===== src/rtl/bit_stream_pkg.sv =====
// Shared definitions for the bit-stream link: transmitter states, the default
// sync pattern (also used by the lock detector) and the line idle level.
package bit_stream_pkg;

    typedef enum logic [2:0] {
        IDLE,
        SYNC,
        DATA,
        PARITY,
        GAP
    } tx_state_t;

    localparam int SYNC_W_DEF = 4;
    localparam logic [SYNC_W_DEF-1:0] SYNC_PAT_DEF = 4'b1001;
    localparam logic LINE_IDLE = 1'b0;

endpackage


===== src/rtl/bit_stream_tx_piso.sv =====
// Parallel-in/serial-out shift register, MSB first. msb_next exposes the bit
// that will become the MSB after the next shift.
module bit_stream_piso
    import bit_stream_pkg::*;
#(
    parameter int DATA_W = 8
) (
    input  logic              clk,
    input  logic              rst_n,
    input  logic              load_en,
    input  logic              shift_en,
    input  logic [DATA_W-1:0] load_data,
    output logic              msb,
    output logic              msb_next
);

    logic [DATA_W-1:0] shift_reg;
    logic [DATA_W-1:0] shift_next;

    generate
        for (genvar gi = 0; gi < DATA_W; gi++) begin : g_bit
            if (gi == 0) begin : g_lsb
                assign shift_next[gi] = load_en  ? load_data[gi] :
                                        shift_en ? LINE_IDLE     : shift_reg[gi];
            end else begin : g_upper
                assign shift_next[gi] = load_en  ? load_data[gi]  :
                                        shift_en ? shift_reg[gi-1] : shift_reg[gi];
            end
        end
    endgenerate

    always_ff @(posedge clk or negedge rst_n) begin
        if (!rst_n) begin
            shift_reg <= '0;
        end else begin
            shift_reg <= shift_next;
        end
    end

    assign msb = shift_reg[DATA_W-1];

    generate
        if (DATA_W > 1) begin : g_next_wide
            assign msb_next = shift_reg[DATA_W-2];
        end else begin : g_next_single
            assign msb_next = LINE_IDLE;
        end
    endgenerate

endmodule


===== src/rtl/bit_stream_tx.sv =====
// Serial frame transmitter: sync pattern, then payload MSB first, then idle gap.
// Define BIT_STREAM_TX_PARITY_EN to append an even-parity bit after the payload.
module bit_stream_tx
    import bit_stream_pkg::*;
#(
    parameter int                DATA_W     = 8,
    parameter int                SYNC_W     = SYNC_W_DEF,
    parameter logic [SYNC_W-1:0] SYNC_PAT   = SYNC_PAT_DEF,
    parameter int                GAP_CYCLES = 2
) (
    input  logic              clk,
    input  logic              rst_n,
    input  logic [DATA_W-1:0] tx_data,
    input  logic              tx_valid,
    output logic              tx_ready,
    output logic              dout,
    output logic              dout_en,
    output logic              frame_done
);

    localparam int CNT_W = $clog2((SYNC_W > DATA_W) ? SYNC_W : DATA_W);
    localparam tx_state_t END_STATE = (GAP_CYCLES > 0) ? GAP : IDLE;
    localparam logic [3:0] GAP_LOAD = (GAP_CYCLES > 0) ? 4'(GAP_CYCLES - 1) : 4'd0;

    tx_state_t         state_reg, state_next;
    logic [CNT_W-1:0]  cnt_reg, cnt_next;
    logic [3:0]        gap_reg, gap_next;
    logic              dout_reg, dout_next;
    logic              dout_en_reg, dout_en_next;
    logic              done_reg, done_next;
    logic              load_en, shift_en;
    logic              piso_msb, piso_msb_next;
    logic [SYNC_W-1:0] sync_shift;
`ifdef BIT_STREAM_TX_PARITY_EN
    logic              parity_reg;
`endif

    bit_stream_piso #(
        .DATA_W(DATA_W)
    ) u_piso (
        .clk      (clk),
        .rst_n    (rst_n),
        .load_en  (load_en),
        .shift_en (shift_en),
        .load_data(tx_data),
        .msb      (piso_msb),
        .msb_next (piso_msb_next)
    );

    assign tx_ready   = (state_reg == IDLE);
    assign dout       = dout_reg;
    assign dout_en    = dout_en_reg;
    assign frame_done = done_reg;

    // state_reg names the bit currently on dout; the dout/dout_en/frame_done
    // registers are loaded with the values belonging to state_next.
    always_comb begin
        state_next   = state_reg;
        cnt_next     = cnt_reg;
        gap_next     = gap_reg;
        load_en      = 1'b0;
        shift_en     = 1'b0;
        dout_next    = LINE_IDLE;
        dout_en_next = 1'b0;
        done_next    = 1'b0;
        sync_shift   = '0;

        case (state_reg)
            IDLE: begin
                if (tx_valid && tx_ready) begin
                    load_en    = 1'b1;
                    state_next = SYNC;
                    cnt_next   = CNT_W'(SYNC_W - 1);
                end
            end
            SYNC: begin
                if (cnt_reg == '0) begin
                    state_next = DATA;
                    cnt_next   = CNT_W'(DATA_W - 1);
                end else begin
                    cnt_next = cnt_reg - CNT_W'(1);
                end
            end
            DATA: begin
                if (cnt_reg == '0) begin
`ifdef BIT_STREAM_TX_PARITY_EN
                    state_next = PARITY;
`else
                    state_next = END_STATE;
                    gap_next   = GAP_LOAD;
`endif
                end else begin
                    shift_en = 1'b1;
                    cnt_next = cnt_reg - CNT_W'(1);
                end
            end
`ifdef BIT_STREAM_TX_PARITY_EN
            PARITY: begin
                state_next = END_STATE;
                gap_next   = GAP_LOAD;
            end
`endif
            GAP: begin
                if (gap_reg == 4'd0) begin
                    state_next = IDLE;
                end else begin
                    gap_next = gap_reg - 4'd1;
                end
            end
            default: state_next = IDLE;
        endcase

        sync_shift = SYNC_PAT >> cnt_next;

        case (state_next)
            SYNC: begin
                dout_next    = sync_shift[0];
                dout_en_next = 1'b1;
            end
            DATA: begin
                // On entry from SYNC the MSB is still unshifted.
                dout_next    = (state_reg == DATA) ? piso_msb_next : piso_msb;
                dout_en_next = 1'b1;
`ifndef BIT_STREAM_TX_PARITY_EN
                done_next    = (cnt_next == '0);
`endif
            end
`ifdef BIT_STREAM_TX_PARITY_EN
            PARITY: begin
                dout_next    = parity_reg;
                dout_en_next = 1'b1;
                done_next    = 1'b1;
            end
`endif
            default: ;
        endcase
    end

    always_ff @(posedge clk or negedge rst_n) begin
        if (!rst_n) begin
            state_reg   <= IDLE;
            cnt_reg     <= '0;
            gap_reg     <= 4'd0;
            dout_reg    <= LINE_IDLE;
            dout_en_reg <= 1'b0;
            done_reg    <= 1'b0;
        end else begin
            state_reg   <= state_next;
            cnt_reg     <= cnt_next;
            gap_reg     <= gap_next;
            dout_reg    <= dout_next;
            dout_en_reg <= dout_en_next;
            done_reg    <= done_next;
        end
    end

`ifdef BIT_STREAM_TX_PARITY_EN
    always_ff @(posedge clk or negedge rst_n) begin
        if (!rst_n) begin
            parity_reg <= 1'b0;
        end else if (load_en) begin
            parity_reg <= ^tx_data;
        end
    end
`endif

endmodule


===== config.mk =====
export PLATFORM = asap7
export DESIGN_NAME = bit_stream_tx
export DESIGN_NICKNAME = d
export VERILOG_FILES = /design/src/rtl/bit_stream_pkg.sv /design/src/rtl/bit_stream_tx_piso.sv /design/src/rtl/bit_stream_tx.sv
export SDC_FILE = /design/constraint.sdc
export NUM_CORES = 1
export LEC_CHECK = 0
export BUFFER_PORTS_ARGS = -buffer_cell BUFx3_ASAP7_75t_R
export CORE_MARGIN = 1.2
export CORE_UTILIZATION = 58
export CORNER = TC
export CTS_CLUSTER_DIAMETER = 10
export CTS_CLUSTER_SIZE = 40
export DETAILED_ROUTE_END_ITERATION = 6
export PLACE_DENSITY = 0.88
export SYNTH_ARGS = -nofsm -noshare
export SYNTH_HDL_FRONTEND = slang
export SYNTH_SLANG_ARGS = --single-unit

===== constraint.sdc =====
# times in ps, capacitances in fF
create_clock -name clk -period 330 [get_ports clk]
set_clock_uncertainty 20 [all_clocks]
set_input_delay 33 -clock clk [delete_from_list [all_inputs] [get_ports clk]]
set_output_delay 33 -clock clk [all_outputs]
set_load 0.5 [all_outputs]

==> reports/metrics.yaml, run 1 <==
globalRouteTotalUtil_pct: 6.87
max_cap_violations: 0
max-vdd-ir-drop_v: 0.00949
combinationalPowerShare_pct: 54.7
ys_seq_elements: 21
timing.setup.critical_path_class: "reg -> reg"
clock_root_buffer: "BUFx2_ASAP7_75t_R"
dr.first_iter.drc_count: 49
yosys_warnings: 1
leakage_nw: 14.6
largest_reg_flops: 8
cts-htree-levels: 1
setup_tns_ps: 0
routed-via-count: 1346
detailedRoute.firstPassIterationCount: 4
syn_area_sq_um: 17.7
power_frac_seq_pct: 36.4
combined_area_of_the_multi_input_logic_cells_sq_um: 7.99
route.detailed.vias_per_inst: 6.38
totalPowerFinal_mw: 0.390
switchingPower_mw: 0.160
worst-endpoint-arrival_ps: 338
n_fill_cell: 119
cts_num_sinks: 21
tightest_slew_ps: 92.8
final_max_slew_viol_count: 0
die_x_um: 7.92
finalSetupViolCount: 0
mostFrequentLayoutCells: "DFFASRHQNx1_ASAP7_75t_R, TIEHIx1_ASAP7_75t_R, BUFx3_ASAP7_75t_R"
relSlewSlack_pct: 71.0
avgSynthCellArea_sq_um: 0.145
wire_length_of_the_first_global_routing_pass_um: 545
port-buffer-count: 14
hold_path_class: "in -> reg"
layout_setup_ws_ps: 21.5
drt.antenna.violating_nets: 0
period_minus_slack_ps: 309
yosysUniqueCellTypes: 31
core_area_sq_um: 28.0
cts.reportedPaths.clkPinSlew_ps: 38
top_level_ports: 15
final-hold-violation-count: 0
setup.worst_path.start_class: "register"
cp_max_fo: 8
die_area_sq_um: 62.7
wire_per_inst_um: 1.51
globalplace.congestion: 0.479
hold-worst-slack_ps: 4.12
drive_gt1_share_pct: 32.4
ratio_of_final_minimum_period_to_clock_period_pct: 93.5
grt_start_max_net_pins: 22
status: "completed"
grt_pass1_vias: 1258
power_per_standard_cell_area_nw_per_um2: 17800
overflow_left_after_global_routing: 0
final_area_sq_um: 21.9
placement.cell_area_sq_um: 20.5
placementRows: 19
diodes: 0
cts_inserted_buffers: 3
postRouteWirelength_um: 319
clk_latency_ps: 48
cts_tree: "built"
critical_path_required_ps: 360
seqCellArea_sq_um: 7.96
post-place-ws_ps: 23.4
netlist_instances: 122
clk_path_buf_depth: 2
setup.worst_path.end_class: "register"
area.growth.synth_to_final_pct: 23.8
fin_nets: 185
max_clock_freq_mhz: 3240
drcViolationCount: 0
hpwlAfterDp_um: 233
synth_sequential_area_ratio_pct: 45.0
post_cts.resized_instances: 0
die_h_um: 7.92
sw_share_pct: 41.1
cellInternalPower_mw: 0.230
floorplan.initialDensity_pct: 63.2
portion_of_total_power_attributed_to_the_clock_network_pct: 8.9
rsz0062_at_grt: "no"
## cells in the mapped netlist
cell	count	area (sq um)
AO21x1_ASAP7_75t_R	6	0.525
BUFx6f_ASAP7_75t_R	4	0.583
OA211x2_ASAP7_75t_R	1	0.117
TIEHIx1_ASAP7_75t_R	1	0.0437
OR5x1_ASAP7_75t_R	1	0.117
OAI22x1_ASAP7_75t_R	2	0.292
NAND3x1_ASAP7_75t_R	2	0.321
BUFx2_ASAP7_75t_R	1	0.0729
OR4x1_ASAP7_75t_R	3	0.306
OA21x2_ASAP7_75t_R	5	0.510
AND3x1_ASAP7_75t_R	4	0.350
AOI22x1_ASAP7_75t_R	1	0.146
AND4x1_ASAP7_75t_R	4	0.408
OA31x2_ASAP7_75t_R	1	0.219
AND5x1_ASAP7_75t_R	2	0.233
AO32x1_ASAP7_75t_R	5	0.583
OAI21x1_ASAP7_75t_R	3	0.350
DFFASRHQNx1_ASAP7_75t_R	21	7.96
AOI21x1_ASAP7_75t_R	5	0.583
NOR2x1_ASAP7_75t_R	3	0.262
AND2x2_ASAP7_75t_R	4	0.350
BUFx3_ASAP7_75t_R	2	0.175
NAND2x1_ASAP7_75t_R	6	0.525
AND2x4_ASAP7_75t_R	1	0.146
AOI211x1_ASAP7_75t_R	1	0.175
INVx2_ASAP7_75t_R	2	0.117
OR3x1_ASAP7_75t_R	7	0.612
OR2x2_ASAP7_75t_R	3	0.262
INVx1_ASAP7_75t_R	17	0.744
XOR2x2_ASAP7_75t_R	1	0.160
AO221x1_ASAP7_75t_R	3	0.437
## per-layer routing
metal  wire length (um)  vias up  GRT usage [%]  share of wire [%]
M7                    0        -              0                  0
M6                    0        0              0                  0
M5                    5        0           1.75                1.6
M4                   47        9           2.53                 15
M3                  166      110           14.6                 52
M2                   99      717           14.4                 31
M1                    -      510              -                  -
## through the flow
step,instances,util [%]
global route,211,78.3
global placement,192,73.3
floorplan,142,-
finish,211,78.3
CTS,211,78.3
detailed placement,192,73.3
## cells by family after synthesis
kind of cell | after synthesis | share of synthesized area [%]
DFF | 21 | 45.0
buffers and inverters | 26 | 9.56
other | 1 | 0.247
xor gates and xnor gates | 1 | 0.907
AOI/OAI and AO/OA | 33 | 22.3
and+or+nand+nor | 40 | 22.0
## worst max-delay path: stages, from the launching register on
cell and delay (ps):
DFFASRHQNx1_ASAP7_75t_R 95, INVx2_ASAP7_75t_R 29, OR4x1_ASAP7_75t_R 53, AO32x1_ASAP7_75t_R 49
OR3x1_ASAP7_75t_R 32, AO32x1_ASAP7_75t_R 31
## power by group through the flow
stage / combinational (mW) / sequential [mW] / clock, mW
floorplan: 0.200 / 0.132 / 0
detailed placement: 0.208 / 0.145 / 0
CTS: 0.212 / 0.142 / 0.0350
finish: 0.214 / 0.142 / 0.0349
global placement: 0.205 / 0.143 / 0
global route: 0.225 / 0.144 / 0.0370
## final cells by class
type,count,area share [%]
inverters,19,3.93
multi-input cells,74,36.5
clock buffers,3,0.999
clock inverters,1,0.399
flip-flops and latches,21,36.4
well taps,38,5.06
tie cells,21,4.19
repair buffers,34,12.6
## path summary, 6_finish.rpt
kind                       cells after the start                 from             endpoint  slack [ps]
max in group asynchronous                      4                rst_n           cnt_reg[2]         244
setup reg to reg                               5         state_reg[0]                 dout          21
setup / recovery                               5         state_reg[0]                 dout          21
hold reg to reg                                1  u_piso.shift_reg[3]  u_piso.shift_reg[3]          35
min in group asynchronous                      4                rst_n  u_piso.shift_reg[6]          17
hold / removal                                 3           tx_data[2]  u_piso.shift_reg[2]           4
## what timing repair did
action	in CTS	in global routing
setup buffers	0	0
hold buffers	15	0
endpoints found under the hold margin	29	0
Note: power is estimated with default switching activity, not from simulation.
==> run 2, diff against run 1 <==
Settings changed: GPL_TIMING_DRIVEN set to 0, SKIP_CTS_REPAIR_TIMING set to 1.
==> reports/metrics.yaml, run 2 (synthesized netlist as in run 1, its figures left out) <==
globalRouteTotalUtil_pct: 6.76
place.detailed.instances: 194
leakage_nw: 15.7
clk_latency_ps: 48
top_level_ports: 15
cts.reportedPaths.clkPinSlew_ps: 39
timing.critical_path.slowest_stage_cell: "DFFASRHQNx1_ASAP7_75t_R"
final_max_slew_viol_count: 0
die_h_um: 7.92
rsz0062_at_grt: "no"
max_cap_violations: 0
portion_of_total_power_attributed_to_the_clock_network_pct: 10.9
timing.setup.critical_path_class: "reg -> reg"
core_area_sq_um: 28.0
grt_pass1_vias: 1243
max_clock_freq_mhz: 3260
combined_area_of_the_multi_input_logic_cells_sq_um: 7.99
seqCellArea_sq_um: 7.96
timing.critical_path.cells: "AND3x1 > OR4x1 > AO32x1 > OR3x1 > AO32x1"
diodes: 0
setup_tns_ps: 0
hpwlAfterDp_um: 237
die_x_um: 7.92
max-vdd-ir-drop_v: 0.00891
grt_start_max_net_pins: 22
setup.worst_path.end_class: "register"
routed-via-count: 1396
setup.worst_path.start_class: "register"
cts_num_sinks: 21
n_fill_cell: 129
port-buffer-count: 14
sw_share_pct: 39.5
final_cell_count_no_fill: 215
mostFrequentLayoutCells: "BUFx2_ASAP7_75t_R, DFFASRHQNx1_ASAP7_75t_R, TIEHIx1_ASAP7_75t_R"
wire_length_of_the_first_global_routing_pass_um: 537
cp_slowest_stage_delay_ps: 86
cts_tree: "built"
final_core_utilization_pct: 80.6
combinationalPowerShare_pct: 57.6
relSlewSlack_pct: 71.1
floorplan.initialDensity_pct: 63.2
cts-htree-levels: 1
finalSetupViolCount: 0
cell_type_group_with_the_largest_total_delay_on_the_critical_path: "simple AND/OR/NAND/NOR gates"
clk_path_buf_depth: 2
cellInternalPower_mw: 0.253
wire_per_inst_um: 1.65
globalplace.congestion: 0.493
drt.antenna.violating_nets: 0
status: "completed"
switchingPower_mw: 0.165
power_frac_seq_pct: 31.6
area.growth.synth_to_final_pct: 27.5
tightest_slew_ps: 92.3
cts_inserted_buffers: 3
ratio_of_final_minimum_period_to_clock_period_pct: 92.9
hold_path_class: "in -> reg"
power_per_standard_cell_area_nw_per_um2: 18500
dr.first_iter.drc_count: 23
drive_gt1_share_pct: 33.9
route.detailed.vias_per_inst: 6.49
cp_max_fo: 7
critical_path.most_common_cell: "AO32x1_ASAP7_75t_R"
crit_buf_inv: 0
detailedRoute.firstPassIterationCount: 3
postRouteWirelength_um: 354
final-hold-violation-count: 0
die_area_sq_um: 62.7
drcViolationCount: 0
placementRows: 19
fin_nets: 189
largest_reg_flops: 8
overflow_left_after_global_routing: 0
critical_path_required_ps: 356
period_minus_slack_ps: 307
worst-endpoint-arrival_ps: 333
clock_root_buffer: "BUFx2_ASAP7_75t_R"
-- run 2: changes by cell type in the layout (fill, tap and decap cells not counted) --
cell                previous run  this run
INVx4_ASAP7_75t_R              1         0
BUFx6f_ASAP7_75t_R             0         4
BUFx10_ASAP7_75t_R             0         1
BUFx2_ASAP7_75t_R             18        21
BUFx3_ASAP7_75t_R             19        16
-- run 2: worst reg2reg max path: stages (launching register included) --
cell                     delay (ps)
DFFASRHQNx1_ASAP7_75t_R          86
AND3x1_ASAP7_75t_R               32
OR4x1_ASAP7_75t_R                52
AO32x1_ASAP7_75t_R               51
OR3x1_ASAP7_75t_R                33
AO32x1_ASAP7_75t_R               33
-- run 2: routing by layer --
layer / track usage [%] / wire length, um / vias to the layer above
M7: 0 / 0 / -
M6: 0 / 0 / 0
M5: 2.03 / 7 / 0
M4: 1.78 / 48 / 10
M3: 15.1 / 191 / 122
M2: 13.9 / 107 / 746
M1: - / - / 518
-- run 2: area by class of cell --
| cell class | count | area share [%] |
|---|---|---|
| timing repair buffer | 31 | 10.9 |
| inverter | 19 | 3.81 |
| tie | 21 | 4.07 |
| clock buffer | 4 | 1.87 |
| buffer | 7 | 3.68 |
| tap | 38 | 4.91 |
| multi-input combinational | 74 | 35.4 |
| sequential | 21 | 35.3 |
-- run 2: final timing paths --
check | cells after the start | slack [ps] | from | to
worst max-delay path | 5 | 23 | cnt_reg[2] | dout
worst min-delay path | 3 | 5 | tx_valid | u_piso.shift_reg[1]
worst max register to register | 5 | 23 | cnt_reg[2] | dout
worst min register to register | 1 | 36 | u_piso.shift_reg[3] | u_piso.shift_reg[3]
max in group asynchronous | 4 | 247 | rst_n | u_piso.shift_reg[0]
min in group asynchronous | 4 | 13 | rst_n | u_piso.shift_reg[4]
-- run 2: power by group through the flow --
| stage | Sequential, mW | Combinational, mW | Clock [mW] |
|---|---|---|---|
| floorplan | 0.132 | 0.200 | 0 |
| global placement | 0.134 | 0.228 | 0 |
| detailed placement | 0.134 | 0.232 | 0 |
| CTS | 0.132 | 0.233 | 0.0455 |
| global route | 0.134 | 0.251 | 0.0473 |
| finish | 0.132 | 0.240 | 0.0453 |
-- run 2: per-stage QoR --
| stage | hold slack [ps] | instance area (sq um) | power, mW | setup WS (ps) |
|---|---|---|---|---|
| floorplan | -8.16 | 18.6 | 0.332 | 44.5 |
| global placement | 19.5 | 20.9 | 0.361 | 31.7 |
| detailed placement | 19.8 | 20.9 | 0.366 | 29.9 |
| CTS | -39.3 | 21.3 | 0.410 | 25.6 |
| global route | 3.99 | 22.6 | 0.432 | 14.0 |
| finish | 4.64 | 22.6 | 0.418 | 23.4 |
==> run 3, diff against run 2 <==
Settings changed: CORE_UTILIZATION 58 to 60, CTS_BUF_LIST set to BUFx8_ASAP7_75t_R, PLACE_DENSITY 0.88 to 0.9.
==> reports/metrics.yaml, run 3 (synthesized netlist as in run 1, its figures left out) <==
status: "completed"
clk_latency_ps: 45
timing.rr.end: "dout"
holdPathEnd: "u_piso.shift_reg[5]"
critical_path.most_common_cell: "AO32x1_ASAP7_75t_R"
fin_nets: 178
floorplan.initialDensity_pct: 64.5
cp_max_fo: 7
mostFrequentLayoutCells: "DFFASRHQNx1_ASAP7_75t_R, TIEHIx1_ASAP7_75t_R, INVx1_ASAP7_75t_R"
grt_pass1_vias: 1229
worst_hold_path.num_cells: 4
max-vdd-ir-drop_v: 0.00960
detailedRoute.firstPassIterationCount: 3
wire_per_inst_um: 1.61
leakage_nw: 15.1
port-buffer-count: 14
final_cell_count_no_fill: 204
cts.reportedPaths.clkPinSlew_ps: 15
combined_area_of_the_multi_input_logic_cells_sq_um: 7.99
globalRouteTotalUtil_pct: 7.07
power_per_standard_cell_area_nw_per_um2: 19300
cts_tree: "built"
dr.first_iter.drc_count: 53
routed-via-count: 1290
setup.worst_path.end_class: "register"
regToRegSetupSlack_ps: 27
final_core_utilization_pct: 79.9
cts_inserted_buffers: 3
drt.antenna.violating_nets: 0
top_level_ports: 15
launch_instance_of_the_worst_min_delay_path: "tx_data[5]"
place.detailed.instances: 194
worst_r2r_path_depth: 5
wire_length_of_the_first_global_routing_pass_um: 546
route.detailed.vias_per_inst: 6.32
hpwlAfterDp_um: 237
die_area_sq_um: 61.3
n_fill_cell: 139
clock_root_buffer: "BUFx8_ASAP7_75t_R"
totalPowerFinal_mw: 0.423
timing.critical_path.cells: "AND3x1 > OR4x1 > AO32x1 > OR3x1 > AO32x1"
tightest_slew_ps: 92.5
rsz0062_at_grt: "no"
relSlewSlack_pct: 71.1
critical_path_required_ps: 349
setup_tns_ps: 0
cp_slowest_stage_delay_ps: 81
diodes: 0
grt_start_max_net_pins: 22
postRouteWirelength_um: 328
final_max_slew_viol_count: 0
final-hold-violation-count: 0
cell_type_group_with_the_largest_total_delay_on_the_critical_path: "simple AND/OR/NAND/NOR gates"
globalplace.congestion: 0.495
hold_path_class: "in -> reg"
drive_gt1_share_pct: 28.9
drcViolationCount: 0
area.growth.synth_to_final_pct: 23.8
cts_num_sinks: 21
worst-endpoint-arrival_ps: 322
cts-htree-levels: 1
timing.setup.critical_path_class: "reg -> reg"
max_cap_violations: 0
core_area_sq_um: 27.4
setup.worst_path.start_class: "register"
count_of_cell_instances_traversed_by_the_critical_path: 5
crit_buf_inv: 0
timing.critical_path.slowest_stage_cell: "DFFASRHQNx1_ASAP7_75t_R"
period_minus_slack_ps: 303
overflow_left_after_global_routing: 0
die_h_um: 7.83
max_clock_freq_mhz: 3300
placementRows: 19
worst_r2r_startpoint: "cnt_reg[2]"
die_x_um: 7.83
seqCellArea_sq_um: 7.96
ratio_of_final_minimum_period_to_clock_period_pct: 91.8
clk_path_buf_depth: 2
finalSetupViolCount: 0
largest_reg_flops: 8
-- run 3: changes by cell type in the layout (fill, tap and decap cells not counted) --
cell	before	now
BUFx10_ASAP7_75t_R	1	0
BUFx8_ASAP7_75t_R	0	3
INVx1_ASAP7_75t_R	17	18
BUFx2_ASAP7_75t_R	21	7
-- run 3: tightest hold or removal path, stage by stage --
cell	delay, ps
BUFx3_ASAP7_75t_R	14
INVx1_ASAP7_75t_R	8
AOI22x1_ASAP7_75t_R	9
OA21x2_ASAP7_75t_R	16
-- run 3: layer usage --
layer | routed length (um) | GRT usage [%] | vias to the layer above | share of wire, %
M1 | - | - | 496 | -
M2 | 105 | 14.9 | 697 | 32
M3 | 176 | 15.1 | 85 | 54
M4 | 33 | 2.00 | 12 | 10
M5 | 12 | 2.47 | 0 | 3.7
M6 | 0 | 0 | 0 | 0
M7 | 0 | 0 | - | 0
-- run 3: power by group --
| part | switching [mW] | internal (mW) | total, mW |
|---|---|---|---|
| Combinational | 0.119 | 0.116 | 0.236 |
| Clock | 0.0229 | 0.0315 | 0.0545 |
| Sequential | 0.0208 | 0.112 | 0.133 |
| Total | 0.163 | 0.260 | 0.423 |
-- run 3: cell type report --
cell class                      instances  share of cell area [%]
Multi-Input combinational cell         74                    36.5
Sequential cell                        21                    36.4
Timing Repair Buffer                   20                    7.59
Tap cell                               38                    5.06
Tie cell                               21                    4.19
Inverter                               19                    3.93
Buffer                                  7                    3.79
Clock buffer                            3                    2.40
Clock inverter                          1                   0.200
-- run 3: through the flow --
step | worst slack [ps] | hold slack, ps | instance area, sq um
after floorplan | 44.5 | -8.16 | 18.6
after global placement | 32.1 | 19.7 | 20.9
after detailed placement | 29.8 | 20.4 | 20.9
after CTS | 28.3 | -29.0 | 21.5
after global routing | 18.9 | 2.99 | 21.9
final | 27.1 | 0.716 | 21.9
-- run 3: how the worst max path moves through the flow --
stage | start | endpoint | slack [ps]
floorplan | cnt_reg[2] | dout | 45
detailed placement | cnt_reg[2] | dout | 30
CTS | cnt_reg[2] | dout | 28
finish | cnt_reg[2] | dout | 27
global placement | cnt_reg[2] | dout | 32
global route | cnt_reg[2] | dout | 19
